==> src/rtl/panda_risc_v_reg_file_rd_arb_if.sv <==
// Bundle of requester and physical register-file read-port signals for the read arbiter.
// The arbiter uses modport slave; the requesters and the register file use modport master.
interface panda_risc_v_reg_file_rd_arb_if;
  logic        ifu_reg_file_rd_req;
  logic [4:0]  ifu_reg_file_rd_addr;
  logic        ifu_reg_file_rd_grant;
  logic [31:0] ifu_reg_file_rd_dout;

  logic        dcd_reg_file_rd_p0_req;
  logic [4:0]  dcd_reg_file_rd_p0_addr;
  logic        dcd_reg_file_rd_p0_grant;
  logic [31:0] dcd_reg_file_rd_p0_dout;

  logic        dcd_reg_file_rd_p1_req;
  logic [4:0]  dcd_reg_file_rd_p1_addr;
  logic        dcd_reg_file_rd_p1_grant;
  logic [31:0] dcd_reg_file_rd_p1_dout;

  logic        dbg_reg_file_rd_req;
  logic [4:0]  dbg_reg_file_rd_addr;
  logic        dbg_reg_file_rd_grant;
  logic [31:0] dbg_reg_file_rd_dout;

  logic [4:0]  reg_file_rd_p0_addr;
  logic [31:0] reg_file_rd_p0_dout;
  logic [4:0]  reg_file_rd_p1_addr;
  logic [31:0] reg_file_rd_p1_dout;

  modport master (
    output ifu_reg_file_rd_req, ifu_reg_file_rd_addr,
    output dcd_reg_file_rd_p0_req, dcd_reg_file_rd_p0_addr,
    output dcd_reg_file_rd_p1_req, dcd_reg_file_rd_p1_addr,
    output dbg_reg_file_rd_req, dbg_reg_file_rd_addr,
    output reg_file_rd_p0_dout, reg_file_rd_p1_dout,
    input  ifu_reg_file_rd_grant, ifu_reg_file_rd_dout,
    input  dcd_reg_file_rd_p0_grant, dcd_reg_file_rd_p0_dout,
    input  dcd_reg_file_rd_p1_grant, dcd_reg_file_rd_p1_dout,
    input  dbg_reg_file_rd_grant, dbg_reg_file_rd_dout,
    input  reg_file_rd_p0_addr, reg_file_rd_p1_addr
  );

  modport slave (
    input  ifu_reg_file_rd_req, ifu_reg_file_rd_addr,
    input  dcd_reg_file_rd_p0_req, dcd_reg_file_rd_p0_addr,
    input  dcd_reg_file_rd_p1_req, dcd_reg_file_rd_p1_addr,
    input  dbg_reg_file_rd_req, dbg_reg_file_rd_addr,
    input  reg_file_rd_p0_dout, reg_file_rd_p1_dout,
    output ifu_reg_file_rd_grant, ifu_reg_file_rd_dout,
    output dcd_reg_file_rd_p0_grant, dcd_reg_file_rd_p0_dout,
    output dcd_reg_file_rd_p1_grant, dcd_reg_file_rd_p1_dout,
    output dbg_reg_file_rd_grant, dbg_reg_file_rd_dout,
    output reg_file_rd_p0_addr, reg_file_rd_p1_addr
  );
endinterface

==> src/rtl/panda_risc_v_reg_file_rd_arb.sv <==
// Register-file read-port arbiter: fixed priority per physical port with a starvation guard.
// Optional performance counters are enabled by defining PANDA_RISC_V_RF_RD_ARB_PERF_CNT_EN.
module panda_risc_v_reg_file_rd_arb #(
  parameter real simulation_delay = 1,
  parameter int  DCD_STARVE_THR   = 4,
  parameter int  DBG_STARVE_THR   = 8
) (
  input  logic clk,
  input  logic resetn,
  input  logic sys_reset_req,
  input  logic flush_req,
  panda_risc_v_reg_file_rd_arb_if.slave rd
`ifdef PANDA_RISC_V_RF_RD_ARB_PERF_CNT_EN
  ,
  output logic [31:0] perf_p0_conflict_cnt,
  output logic [31:0] perf_p1_conflict_cnt,
  output logic [31:0] perf_force_grant_cnt
`endif
);

  localparam logic [3:0] DCD_THR = 4'(DCD_STARVE_THR);
  localparam logic [3:0] DBG_THR = 4'(DBG_STARVE_THR);

  logic [3:0] dcd0_wait_cnt;
  logic [3:0] dbg_wait_cnt;
  logic       dcd0_force;
  logic       dbg_force;
  logic       ifu_grant;
  logic       dcd0_grant;
  logic       dcd1_grant;
  logic       dbg_grant;
  logic       arb_clr;

  assign dcd0_force = rd.dcd_reg_file_rd_p0_req & (dcd0_wait_cnt == DCD_THR);
  assign dbg_force  = rd.dbg_reg_file_rd_req & (dbg_wait_cnt == DBG_THR);

  // Grants are forced low while reset is asserted, independent of the counters.
  assign ifu_grant  = resetn & rd.ifu_reg_file_rd_req & ~dcd0_force;
  assign dcd0_grant = resetn & rd.dcd_reg_file_rd_p0_req & (dcd0_force | ~rd.ifu_reg_file_rd_req);
  assign dcd1_grant = resetn & rd.dcd_reg_file_rd_p1_req & ~dbg_force;
  assign dbg_grant  = resetn & rd.dbg_reg_file_rd_req & (dbg_force | ~rd.dcd_reg_file_rd_p1_req);

  assign rd.ifu_reg_file_rd_grant    = ifu_grant;
  assign rd.dcd_reg_file_rd_p0_grant = dcd0_grant;
  assign rd.dcd_reg_file_rd_p1_grant = dcd1_grant;
  assign rd.dbg_reg_file_rd_grant    = dbg_grant;

  assign rd.reg_file_rd_p0_addr = ifu_grant ? rd.ifu_reg_file_rd_addr : rd.dcd_reg_file_rd_p0_addr;
  assign rd.reg_file_rd_p1_addr = dbg_grant ? rd.dbg_reg_file_rd_addr : rd.dcd_reg_file_rd_p1_addr;

  assign rd.ifu_reg_file_rd_dout    = rd.reg_file_rd_p0_dout;
  assign rd.dcd_reg_file_rd_p0_dout = rd.reg_file_rd_p0_dout;
  assign rd.dcd_reg_file_rd_p1_dout = rd.reg_file_rd_p1_dout;
  assign rd.dbg_reg_file_rd_dout    = rd.reg_file_rd_p1_dout;

  assign arb_clr = sys_reset_req | flush_req;

  // Only the low-priority requester on each port tracks how long it has been denied.
  always_ff @(posedge clk) begin
    if (!resetn) begin
      dcd0_wait_cnt <= 4'd0;
    end else if (arb_clr || dcd0_grant || !rd.dcd_reg_file_rd_p0_req) begin
      dcd0_wait_cnt <= 4'd0;
    end else if (dcd0_wait_cnt < DCD_THR) begin
      dcd0_wait_cnt <= dcd0_wait_cnt + 4'd1;
    end
  end

  always_ff @(posedge clk) begin
    if (!resetn) begin
      dbg_wait_cnt <= 4'd0;
    end else if (arb_clr || dbg_grant || !rd.dbg_reg_file_rd_req) begin
      dbg_wait_cnt <= 4'd0;
    end else if (dbg_wait_cnt < DBG_THR) begin
      dbg_wait_cnt <= dbg_wait_cnt + 4'd1;
    end
  end

`ifdef PANDA_RISC_V_RF_RD_ARB_PERF_CNT_EN
  // Perf counters ignore flush/system reset so they survive pipeline events.
  always_ff @(posedge clk) begin
    if (!resetn) begin
      perf_p0_conflict_cnt <= 32'd0;
      perf_p1_conflict_cnt <= 32'd0;
      perf_force_grant_cnt <= 32'd0;
    end else begin
      if (rd.ifu_reg_file_rd_req && rd.dcd_reg_file_rd_p0_req)
        perf_p0_conflict_cnt <= perf_p0_conflict_cnt + 32'd1;
      if (rd.dcd_reg_file_rd_p1_req && rd.dbg_reg_file_rd_req)
        perf_p1_conflict_cnt <= perf_p1_conflict_cnt + 32'd1;
      if (dcd0_force || dbg_force)
        perf_force_grant_cnt <= perf_force_grant_cnt + 32'd1;
    end
  end
`endif

endmodule

==> src/flat_wrapper.sv <==
// flat-port wrapper written by rule: the top's interface ports become plain ports
module panda_risc_v_reg_file_rd_arb_flat 
#(
  parameter real simulation_delay = 1,
  parameter int  DCD_STARVE_THR   = 4,
  parameter int  DBG_STARVE_THR   = 8
)
  (clk, resetn, sys_reset_req, flush_req, rd_ifu_reg_file_rd_req, rd_ifu_reg_file_rd_addr, rd_dcd_reg_file_rd_p0_req, rd_dcd_reg_file_rd_p0_addr, rd_dcd_reg_file_rd_p1_req, rd_dcd_reg_file_rd_p1_addr, rd_dbg_reg_file_rd_req, rd_dbg_reg_file_rd_addr, rd_reg_file_rd_p0_dout, rd_reg_file_rd_p1_dout, rd_ifu_reg_file_rd_grant, rd_ifu_reg_file_rd_dout, rd_dcd_reg_file_rd_p0_grant, rd_dcd_reg_file_rd_p0_dout, rd_dcd_reg_file_rd_p1_grant, rd_dcd_reg_file_rd_p1_dout, rd_dbg_reg_file_rd_grant, rd_dbg_reg_file_rd_dout, rd_reg_file_rd_p0_addr, rd_reg_file_rd_p1_addr);
  panda_risc_v_reg_file_rd_arb_if rd_i ();
  input  logic clk;
  input  logic resetn;
  input  logic sys_reset_req;
  input  logic flush_req;
  input wire logic [$bits(rd_i.ifu_reg_file_rd_req)-1:0] rd_ifu_reg_file_rd_req;
  input wire logic [$bits(rd_i.ifu_reg_file_rd_addr)-1:0] rd_ifu_reg_file_rd_addr;
  input wire logic [$bits(rd_i.dcd_reg_file_rd_p0_req)-1:0] rd_dcd_reg_file_rd_p0_req;
  input wire logic [$bits(rd_i.dcd_reg_file_rd_p0_addr)-1:0] rd_dcd_reg_file_rd_p0_addr;
  input wire logic [$bits(rd_i.dcd_reg_file_rd_p1_req)-1:0] rd_dcd_reg_file_rd_p1_req;
  input wire logic [$bits(rd_i.dcd_reg_file_rd_p1_addr)-1:0] rd_dcd_reg_file_rd_p1_addr;
  input wire logic [$bits(rd_i.dbg_reg_file_rd_req)-1:0] rd_dbg_reg_file_rd_req;
  input wire logic [$bits(rd_i.dbg_reg_file_rd_addr)-1:0] rd_dbg_reg_file_rd_addr;
  input wire logic [$bits(rd_i.reg_file_rd_p0_dout)-1:0] rd_reg_file_rd_p0_dout;
  input wire logic [$bits(rd_i.reg_file_rd_p1_dout)-1:0] rd_reg_file_rd_p1_dout;
  output wire logic [$bits(rd_i.ifu_reg_file_rd_grant)-1:0] rd_ifu_reg_file_rd_grant;
  output wire logic [$bits(rd_i.ifu_reg_file_rd_dout)-1:0] rd_ifu_reg_file_rd_dout;
  output wire logic [$bits(rd_i.dcd_reg_file_rd_p0_grant)-1:0] rd_dcd_reg_file_rd_p0_grant;
  output wire logic [$bits(rd_i.dcd_reg_file_rd_p0_dout)-1:0] rd_dcd_reg_file_rd_p0_dout;
  output wire logic [$bits(rd_i.dcd_reg_file_rd_p1_grant)-1:0] rd_dcd_reg_file_rd_p1_grant;
  output wire logic [$bits(rd_i.dcd_reg_file_rd_p1_dout)-1:0] rd_dcd_reg_file_rd_p1_dout;
  output wire logic [$bits(rd_i.dbg_reg_file_rd_grant)-1:0] rd_dbg_reg_file_rd_grant;
  output wire logic [$bits(rd_i.dbg_reg_file_rd_dout)-1:0] rd_dbg_reg_file_rd_dout;
  output wire logic [$bits(rd_i.reg_file_rd_p0_addr)-1:0] rd_reg_file_rd_p0_addr;
  output wire logic [$bits(rd_i.reg_file_rd_p1_addr)-1:0] rd_reg_file_rd_p1_addr;
  assign rd_i.ifu_reg_file_rd_req = rd_ifu_reg_file_rd_req;
  assign rd_i.ifu_reg_file_rd_addr = rd_ifu_reg_file_rd_addr;
  assign rd_i.dcd_reg_file_rd_p0_req = rd_dcd_reg_file_rd_p0_req;
  assign rd_i.dcd_reg_file_rd_p0_addr = rd_dcd_reg_file_rd_p0_addr;
  assign rd_i.dcd_reg_file_rd_p1_req = rd_dcd_reg_file_rd_p1_req;
  assign rd_i.dcd_reg_file_rd_p1_addr = rd_dcd_reg_file_rd_p1_addr;
  assign rd_i.dbg_reg_file_rd_req = rd_dbg_reg_file_rd_req;
  assign rd_i.dbg_reg_file_rd_addr = rd_dbg_reg_file_rd_addr;
  assign rd_i.reg_file_rd_p0_dout = rd_reg_file_rd_p0_dout;
  assign rd_i.reg_file_rd_p1_dout = rd_reg_file_rd_p1_dout;
  assign rd_ifu_reg_file_rd_grant = rd_i.ifu_reg_file_rd_grant;
  assign rd_ifu_reg_file_rd_dout = rd_i.ifu_reg_file_rd_dout;
  assign rd_dcd_reg_file_rd_p0_grant = rd_i.dcd_reg_file_rd_p0_grant;
  assign rd_dcd_reg_file_rd_p0_dout = rd_i.dcd_reg_file_rd_p0_dout;
  assign rd_dcd_reg_file_rd_p1_grant = rd_i.dcd_reg_file_rd_p1_grant;
  assign rd_dcd_reg_file_rd_p1_dout = rd_i.dcd_reg_file_rd_p1_dout;
  assign rd_dbg_reg_file_rd_grant = rd_i.dbg_reg_file_rd_grant;
  assign rd_dbg_reg_file_rd_dout = rd_i.dbg_reg_file_rd_dout;
  assign rd_reg_file_rd_p0_addr = rd_i.reg_file_rd_p0_addr;
  assign rd_reg_file_rd_p1_addr = rd_i.reg_file_rd_p1_addr;
  panda_risc_v_reg_file_rd_arb #(.simulation_delay(simulation_delay), .DCD_STARVE_THR(DCD_STARVE_THR), .DBG_STARVE_THR(DBG_STARVE_THR)) u_core (.clk(clk), .resetn(resetn), .sys_reset_req(sys_reset_req), .flush_req(flush_req), .rd(rd_i));
endmodule
==> config.mk <==
export PLATFORM = asap7
export DESIGN_NAME = panda_risc_v_reg_file_rd_arb_flat
export DESIGN_NICKNAME = d
export VERILOG_FILES = /design/src/rtl/panda_risc_v_reg_file_rd_arb_if.sv /design/src/rtl/panda_risc_v_reg_file_rd_arb.sv /design/src/flat_wrapper.sv
export SDC_FILE = /design/constraint.sdc
export NUM_CORES = 1
export LEC_CHECK = 0
export ABC_AREA = 1
export BUFFER_PORTS_ARGS = -buffer_cell BUFx2_ASAP7_75t_R
export CORE_UTILIZATION = 36
export CORNER = TC
export CTS_BUF_LIST = BUFx4_ASAP7_75t_R BUFx8_ASAP7_75t_R
export DETAILED_ROUTE_END_ITERATION = 10
export PLACE_DENSITY = 0.91
export REMOVE_ABC_BUFFERS = 1
export SYNTH_ARGS = -nofsm -noshare
export SYNTH_HDL_FRONTEND = slang
export SYNTH_SLANG_ARGS = --single-unit
==> constraint.sdc <==
# times in ps, capacitances in fF
create_clock -name clk -period 320 [get_ports clk]
set_input_delay 32 -clock clk [delete_from_list [all_inputs] [get_ports clk]]
set_output_delay 32 -clock clk [all_outputs]
set_load 1 [all_outputs]
==> results of run 1 <==
sequential cells by signal, indices dropped and copies added, names as in the netlist:
signal	count
u_core.dbg_wait_cnt	4
u_core.dcd0_wait_cnt	4
stage by stage:
step	cell area [sq um]	setup WS (ps)
3_3_place_gp	15.57	81.15
4_1_cts	15.88	26.49
6_report	15.88	25.44
5_1_grt	15.88	16.33
2_1_floorplan	11.01	104.3
3_5_place_dp	15.57	76.61
synthesized netlist by cell type (2+ instances only):
cell | n | share of area
BUFx2 | 128 | 0.45
NAND2x1 | 15 | 0.063
OAI21x1 | 13 | 0.073
NAND3x1 | 12 | 0.093
DFFHQNx1 | 8 | 0.11
INVx1 | 8 | 0.017
NOR2x1 | 8 | 0.034
AOI21x1 | 3 | 0.017
OR3x1 | 3 | 0.013
AOI211x1 | 2 | 0.017
BUFx3 | 2 | 0.0084
NOR3x1 | 2 | 0.015
XNOR2x2 | 2 | 0.015
metal layers:
layer / part of all wire / vias up / wire length, um
M7: 0.0017 / - / 2
M6: 0.034 / 11 / 41
M5: 0.49 / 45 / 594
M4: 0.27 / 301 / 326
M3: 0.10 / 163 / 126
M2: 0.098 / 479 / 118
M1: - / 375 / -
final timing paths:
kind | start | to | slack, ps | cells after the start
max | u_core.dcd0_wait_cnt[2] | rd_dcd_reg_file_rd_p0_grant | 25 | 5
max reg2reg | u_core.dbg_wait_cnt[1] | u_core.dbg_wait_cnt[3] | 113 | 5
min | sys_reset_req | u_core.dbg_wait_cnt[3] | 33 | 4
min reg2reg | u_core.dbg_wait_cnt[3] | u_core.dbg_wait_cnt[3] | 63 | 1
power groups by stage:
stage	Sequential, mW	Combinational [mW]	Clock, mW
after floorplan	0.0310	0.0135	0
final	0.0302	0.0270	0.0263
after CTS	0.0302	0.0271	0.0265
after global routing	0.0302	0.0281	0.0275
after global placement	0.0310	0.0267	0
after detailed placement	0.0310	0.0270	0
cells by family after synthesis:
family,Yosys count
buf+inv,142
xor+xnor,3
simple gates,46
compound gates,18
flops,8
layout make-up:
type	instances	area, sq um
clock buffer	3	0.3062
sequential	8	2.333
inverter	11	0.5978
multi-input combinational	67	8.077
fill	250	39.23
timing repair buffer	41	2.989
tap	54	1.575
worst register-to-register path, stage delays in order (launching register included):
cell      delay [ps]
DFFHQNx1          67
NAND3x1           30
INVx1             14
AOI21x1           40
NAND2x2           27
AOI21x1           18
==> flow_summary_export.csv, run 1 <==
group,metric,value,unit
run_status,outcome,"finished, final reports clean",
power_and_ir_drop,p_seq_frac,0.362,
critical_path,crit_path_start_kind,"flip-flop",
cells_and_area,drive_above_1_share,0.4154,
power_and_ir_drop,peakVddDrop,1.091,mV
cts,cts.clk_slew.worst_paths,13,ps
synthesis,ys.flop_type,"DFFHQNx1",
placed_design,place.port_buffers,41,
grt,grt_overflow,0,
critical_path,slowest_stage,"DFFHQNx1",
routing,first_pass_iters,4,
critical_path,cpPeakStageDelay,60,ps
cts,cts.sink_count,8,
power_and_ir_drop,p_sw_frac,0.2967,
cts,ctsHoldBuffers,0,
hold_path,hold_class,"in -> reg",
synthesis,synth_seq_cells,8,
placed_design,placedCellCount,181,
sta,finalCritPeriodShare,0.9205,
cts,htreeDepth,1,
sta,hold_slack,33.14,ps
placed_design,place.gp.congestion,0.6867,
routing,ant_nets,0,
cts,root_buffer,"BUFx4",
die,chipWidth,9.596,um
synthesis,yosys_warnings,1,
cells_and_area,fin_util,0.2881,
cts,cts_tree,"done",
critical_path,cp.arrival,263,ps
sta,post-route-min-period,294.6,ps
cts,ctsResizeCount,0,
synthesis,seq_area_frac_synth,0.1123,
power_and_ir_drop,p_comb_frac,0.324,
cells_and_area,layout.nets,224,
synthesis,synth-async-reset-ratio,0,
routing,wl_per_cell,6.576,um
synthesis,yosys.area_share.simple,0.2589,
cts,postCtsSetupBuffers,0,
die,die-area,92.08,sq um
synthesis,synth-compound-area-share,0.1067,
cells_and_area,final_common_cell,"BUFx2",
synthesis,syn_inst,217,
sta,fin_worst_skew,0.1454,ps
power_and_ir_drop,power,83.50,uW
power_and_ir_drop,power.switching,24.77,uW
cells_and_area,instances_no_fill,184,
sta,fmax,3395,MHz
sta,drv_slew,0,
critical_path,crit_fanout,11,
sta,setup_viol,0,
routing,via_per_inst,7.467,
synthesis,ys_types,24,
grt,grt_pass1_vias,1181,
die,start_util,0.3770,
grt,grt.total_usage,0.1534,
cts,clock_latency,46,ps
grt,grt_pass1_wl,1378,um
sta,hold_viol,0,
critical_path,worst_setup_path_end_kind,"output port",
synthesis,synthAdderAreaFrac,0,
sta,tightest_slew,112.1,ps
grt,grt.busiest_layer,"M5",
placed_design,dpl.hpwl,1157,um
die,rows,27,
cells_and_area,area_delta_synth_final,-23.58,%
routing,drtIter0Drc,10,
die,die_h,9.596,um
grt,use_m3,0.06809,
grt,grt_max_degree,12,
synthesis,synth_area,20.78,sq um
job,cap_violations,0,
synthesis,avgSynthCellArea,0.09574,sq um
power_and_ir_drop,p_leak,11.14,nW
sta,maxSlewHeadroom,0.6496,
routing,drc_errors,0,
sta,rsz0062_at_grt,"false",
critical_path,setup.worst_path.class,"reg -> out",
cells_and_area,num_antenna_cells,0,
grt,globalRoutem4Util,0.2213,
critical_path,cp_top_family,"flip-flops",
routing,wl,1210,um
power_and_ir_drop,p_int,58.72,uW
synthesis,synth_comb_area_leader,"buffers and inverters",
critical_path,crit_chain,"INVx1, NAND3x1, OAI21x1, AND3x1, BUFx2",
cells_and_area,layout_common_cells,"41 x BUFx2, 15 x NAND2x1, 13 x OAI21x1",
cts,cts_made_buffers,3,
die,io_pins,234,
synthesis,synth_xor_area_frac,0.02316,
grt,grt_use_m2,0.08564,
power_and_ir_drop,clockPowerShare,0.315,
routing,dr_total_vias,1374,
power_and_ir_drop,p_per_area,5259,nW/um^2
sta,fin_tns_setup,0,ps
critical_path,crit_buf_inv,2,
critical_path,cp.required,288,ps
cts,clk_path_buf_depth,2,
die,core,55.11,sq um
Power figures use the tool's default switching activity.
==> run 2, diff against run 1 <==
--- a/config.mk
+++ b/config.mk
@@ -7,11 +7,11 @@
 export LEC_CHECK = 0
 export ABC_AREA = 1
 export BUFFER_PORTS_ARGS = -buffer_cell BUFx2_ASAP7_75t_R
-export CORE_UTILIZATION = 36
+export CORE_UTILIZATION = 30
 export CORNER = TC
 export CTS_BUF_LIST = BUFx4_ASAP7_75t_R BUFx8_ASAP7_75t_R
 export DETAILED_ROUTE_END_ITERATION = 10
-export PLACE_DENSITY = 0.91
+export PLACE_DENSITY = 0.82
 export REMOVE_ABC_BUFFERS = 1
 export SYNTH_ARGS = -nofsm -noshare
 export SYNTH_HDL_FRONTEND = slang
==> constraint.sdc (replaced) <==
# times in ps, capacitances in fF
create_clock -name clk -period 259 [get_ports clk]
set_input_delay 25.9 -clock clk [delete_from_list [all_inputs] [get_ports clk]]
set_output_delay 25.9 -clock clk [all_outputs]
set_load 1 [all_outputs]
==> flow_summary_export.csv, run 2 (synthesis gave the netlist of run 1 again) <==
group,metric,value,unit
run_status,outcome,"finished, final reports clean",
placed_design,placedCellCount,188,
cells_and_area,reg.largest.list,"u_core.dbg_wait_cnt (4), u_core.dcd0_wait_cnt (4)",
die,io_pins,234,
sta,tightest_slew,79.34,ps
sta,hold_viol,0,
critical_path,cp.arrival,230,ps
die,die_h,10.32,um
power_and_ir_drop,p_leak,14.75,nW
sta,fin_worst_skew,0.1442,ps
sta,post-route-min-period,256.4,ps
critical_path,slowest_stage,"DFFHQNx2",
routing,via_per_inst,6.874,
routing,first_pass_iters,3,
critical_path,setup.worst_path.class,"reg -> out",
sta,drv_slew,0,
cts,ctsHoldBuffers,0,
critical_path,crit_chain,"NAND2x1, NOR2x1, AOI21x1, NAND3x1, NAND2x1, BUFx3",
critical_path,cpPeakStageDelay,67,ps
sta,rsz0062_at_grt,"true",
sta,hold_slack,28.05,ps
critical_path,cp.required,233,ps
power_and_ir_drop,p_seq_frac,0.346,
grt,grt_max_degree,9,
power_and_ir_drop,peakVddDrop,1.368,mV
cts,clock_latency,45,ps
placed_design,place.port_buffers,41,
grt,grt_overflow,0,
cells_and_area,layout_common_cells,"32 x BUFx2, 24 x BUFx3, 15 x NAND2x1",
cts,cts_made_buffers,3,
cts,cts.sink_count,8,
critical_path,worst_setup_path_end_kind,"output port",
grt,grt_pass1_vias,1283,
cells_and_area,area_delta_synth_final,-13.89,%
routing,dr_total_vias,1423,
routing,wl_per_cell,6.130,um
cts,clk_path_buf_depth,2,
cells_and_area,instances_no_fill,207,
routing,wl,1269,um
power_and_ir_drop,p_sw_frac,0.2915,
routing,ant_nets,0,
cts,cts.clk_slew.worst_paths,13,ps
placed_design,place_area,15.83,sq um
hold_path,hold_class,"in -> reg",
sta,fin_tns_setup,0,ps
die,rows,30,
cells_and_area,final_common_cell,"BUFx2",
grt,grt.total_usage,0.1395,
placed_design,place.gp.congestion,0.6424,
sta,fmax,3901,MHz
placed_design,dpl.hpwl,1193,um
cts,cts_tree,"done",
routing,drc_errors,0,
hold_path,holdPathStages,4,
critical_path,crit_buf_inv,1,
cells_and_area,layout.nets,241,
power_and_ir_drop,power.switching,31.39,uW
power_and_ir_drop,clockPowerShare,0.301,
power_and_ir_drop,p_comb_frac,0.354,
sta,finalCritPeriodShare,0.9898,
die,chipWidth,10.32,um
power_and_ir_drop,p_int,76.29,uW
cells_and_area,final_area,17.89,sq um
power_and_ir_drop,power,107.7,uW
critical_path,crit_path_start_kind,"flip-flop",
sta,maxSlewHeadroom,0.7521,
critical_path,path_common_cell,"NAND2x1",
critical_path,ff2ff_path_depth,5,
cells_and_area,num_antenna_cells,0,
critical_path,cp.depth,6,
die,start_util,0.3105,
routing,drtIter0Drc,14,
cells_and_area,drive_above_1_share,0.5102,
power_and_ir_drop,p_per_area,6020,nW/um^2
critical_path,crit_fanout,5,
cts,root_buffer,"BUFx4",
grt,grt_pass1_wl,1524,um
die,die-area,106.5,sq um
sta,setup_viol,0,
cts,htreeDepth,1,
die,core,66.92,sq um
job,cap_violations,0,
critical_path,cp_top_family,"flip-flops",
-- run 2: changes by cell type in the layout (fill, tap and decap cells not counted), moves of 2 or more --
cell    before  now
BUFx6f       0    2
BUFx3        0   24
INVx1        8    6
BUFx2       41   32
INVx2        1    3
-- run 2: repair_timing --
action / in CTS / in global routing
gates resized for setup: 3 / 10
setup buffers: 12 / 4
endpoints found under the setup margin: 13 / 11
pin swaps: 12 / 5
-- run 2: worst min-delay path: cells and delay by family --
kind | cells | cell delay [ps]
simple gates | 2 | 31
buf+inv | 1 | 19
compound gates | 1 | 10
-- run 2: area by class of cell --
class                      instances  area [sq um]
clock buffer                       3        0.3062
fill                             305         49.03
inverter                          11        0.6269
multi-input combinational         67         8.136
sequential                         8         2.347
tap                               60         1.750
timing repair buffer              58         4.724
-- run 2: layer usage --
metal  wire (um)  global-route usage  up-vias
M2           133             0.07944      506
M3           165             0.08032      141
M4           314              0.1912      276
M5           573              0.3695       73
M1             -                   -      409
M7             4            0.003813        -
M6            77             0.08273       18
-- run 2: worst paths after layout --
check,slack (ps),endpoint,startpoint
min,28,u_core.dbg_wait_cnt[3],sys_reset_req
min reg2reg,72,u_core.dbg_wait_cnt[3],u_core.dbg_wait_cnt[0]
max,3,rd_reg_file_rd_p0_addr[4],u_core.dcd0_wait_cnt[3]
max reg2reg,52,u_core.dcd0_wait_cnt[1],u_core.dcd0_wait_cnt[3]
-- run 2: power by group through the flow --
stage / Combinational (mW) / Sequential, mW / Clock, mW
floorplan: 0.0166 / 0.0383 / 0
global placement: 0.0338 / 0.0383 / 0
detailed placement: 0.0341 / 0.0383 / 0
CTS: 0.0369 / 0.0372 / 0.0325
global route: 0.0400 / 0.0372 / 0.0340
finish: 0.0381 / 0.0372 / 0.0324
-- run 2: through the flow --
step	util	setup slack (ps)
final	0.2673	2.644
after global routing	0.2673	-4.861
after CTS	0.2593	0.9020
after detailed placement	0.2366	26.44
after global placement	0.2366	26.48
after floorplan	-	49.39
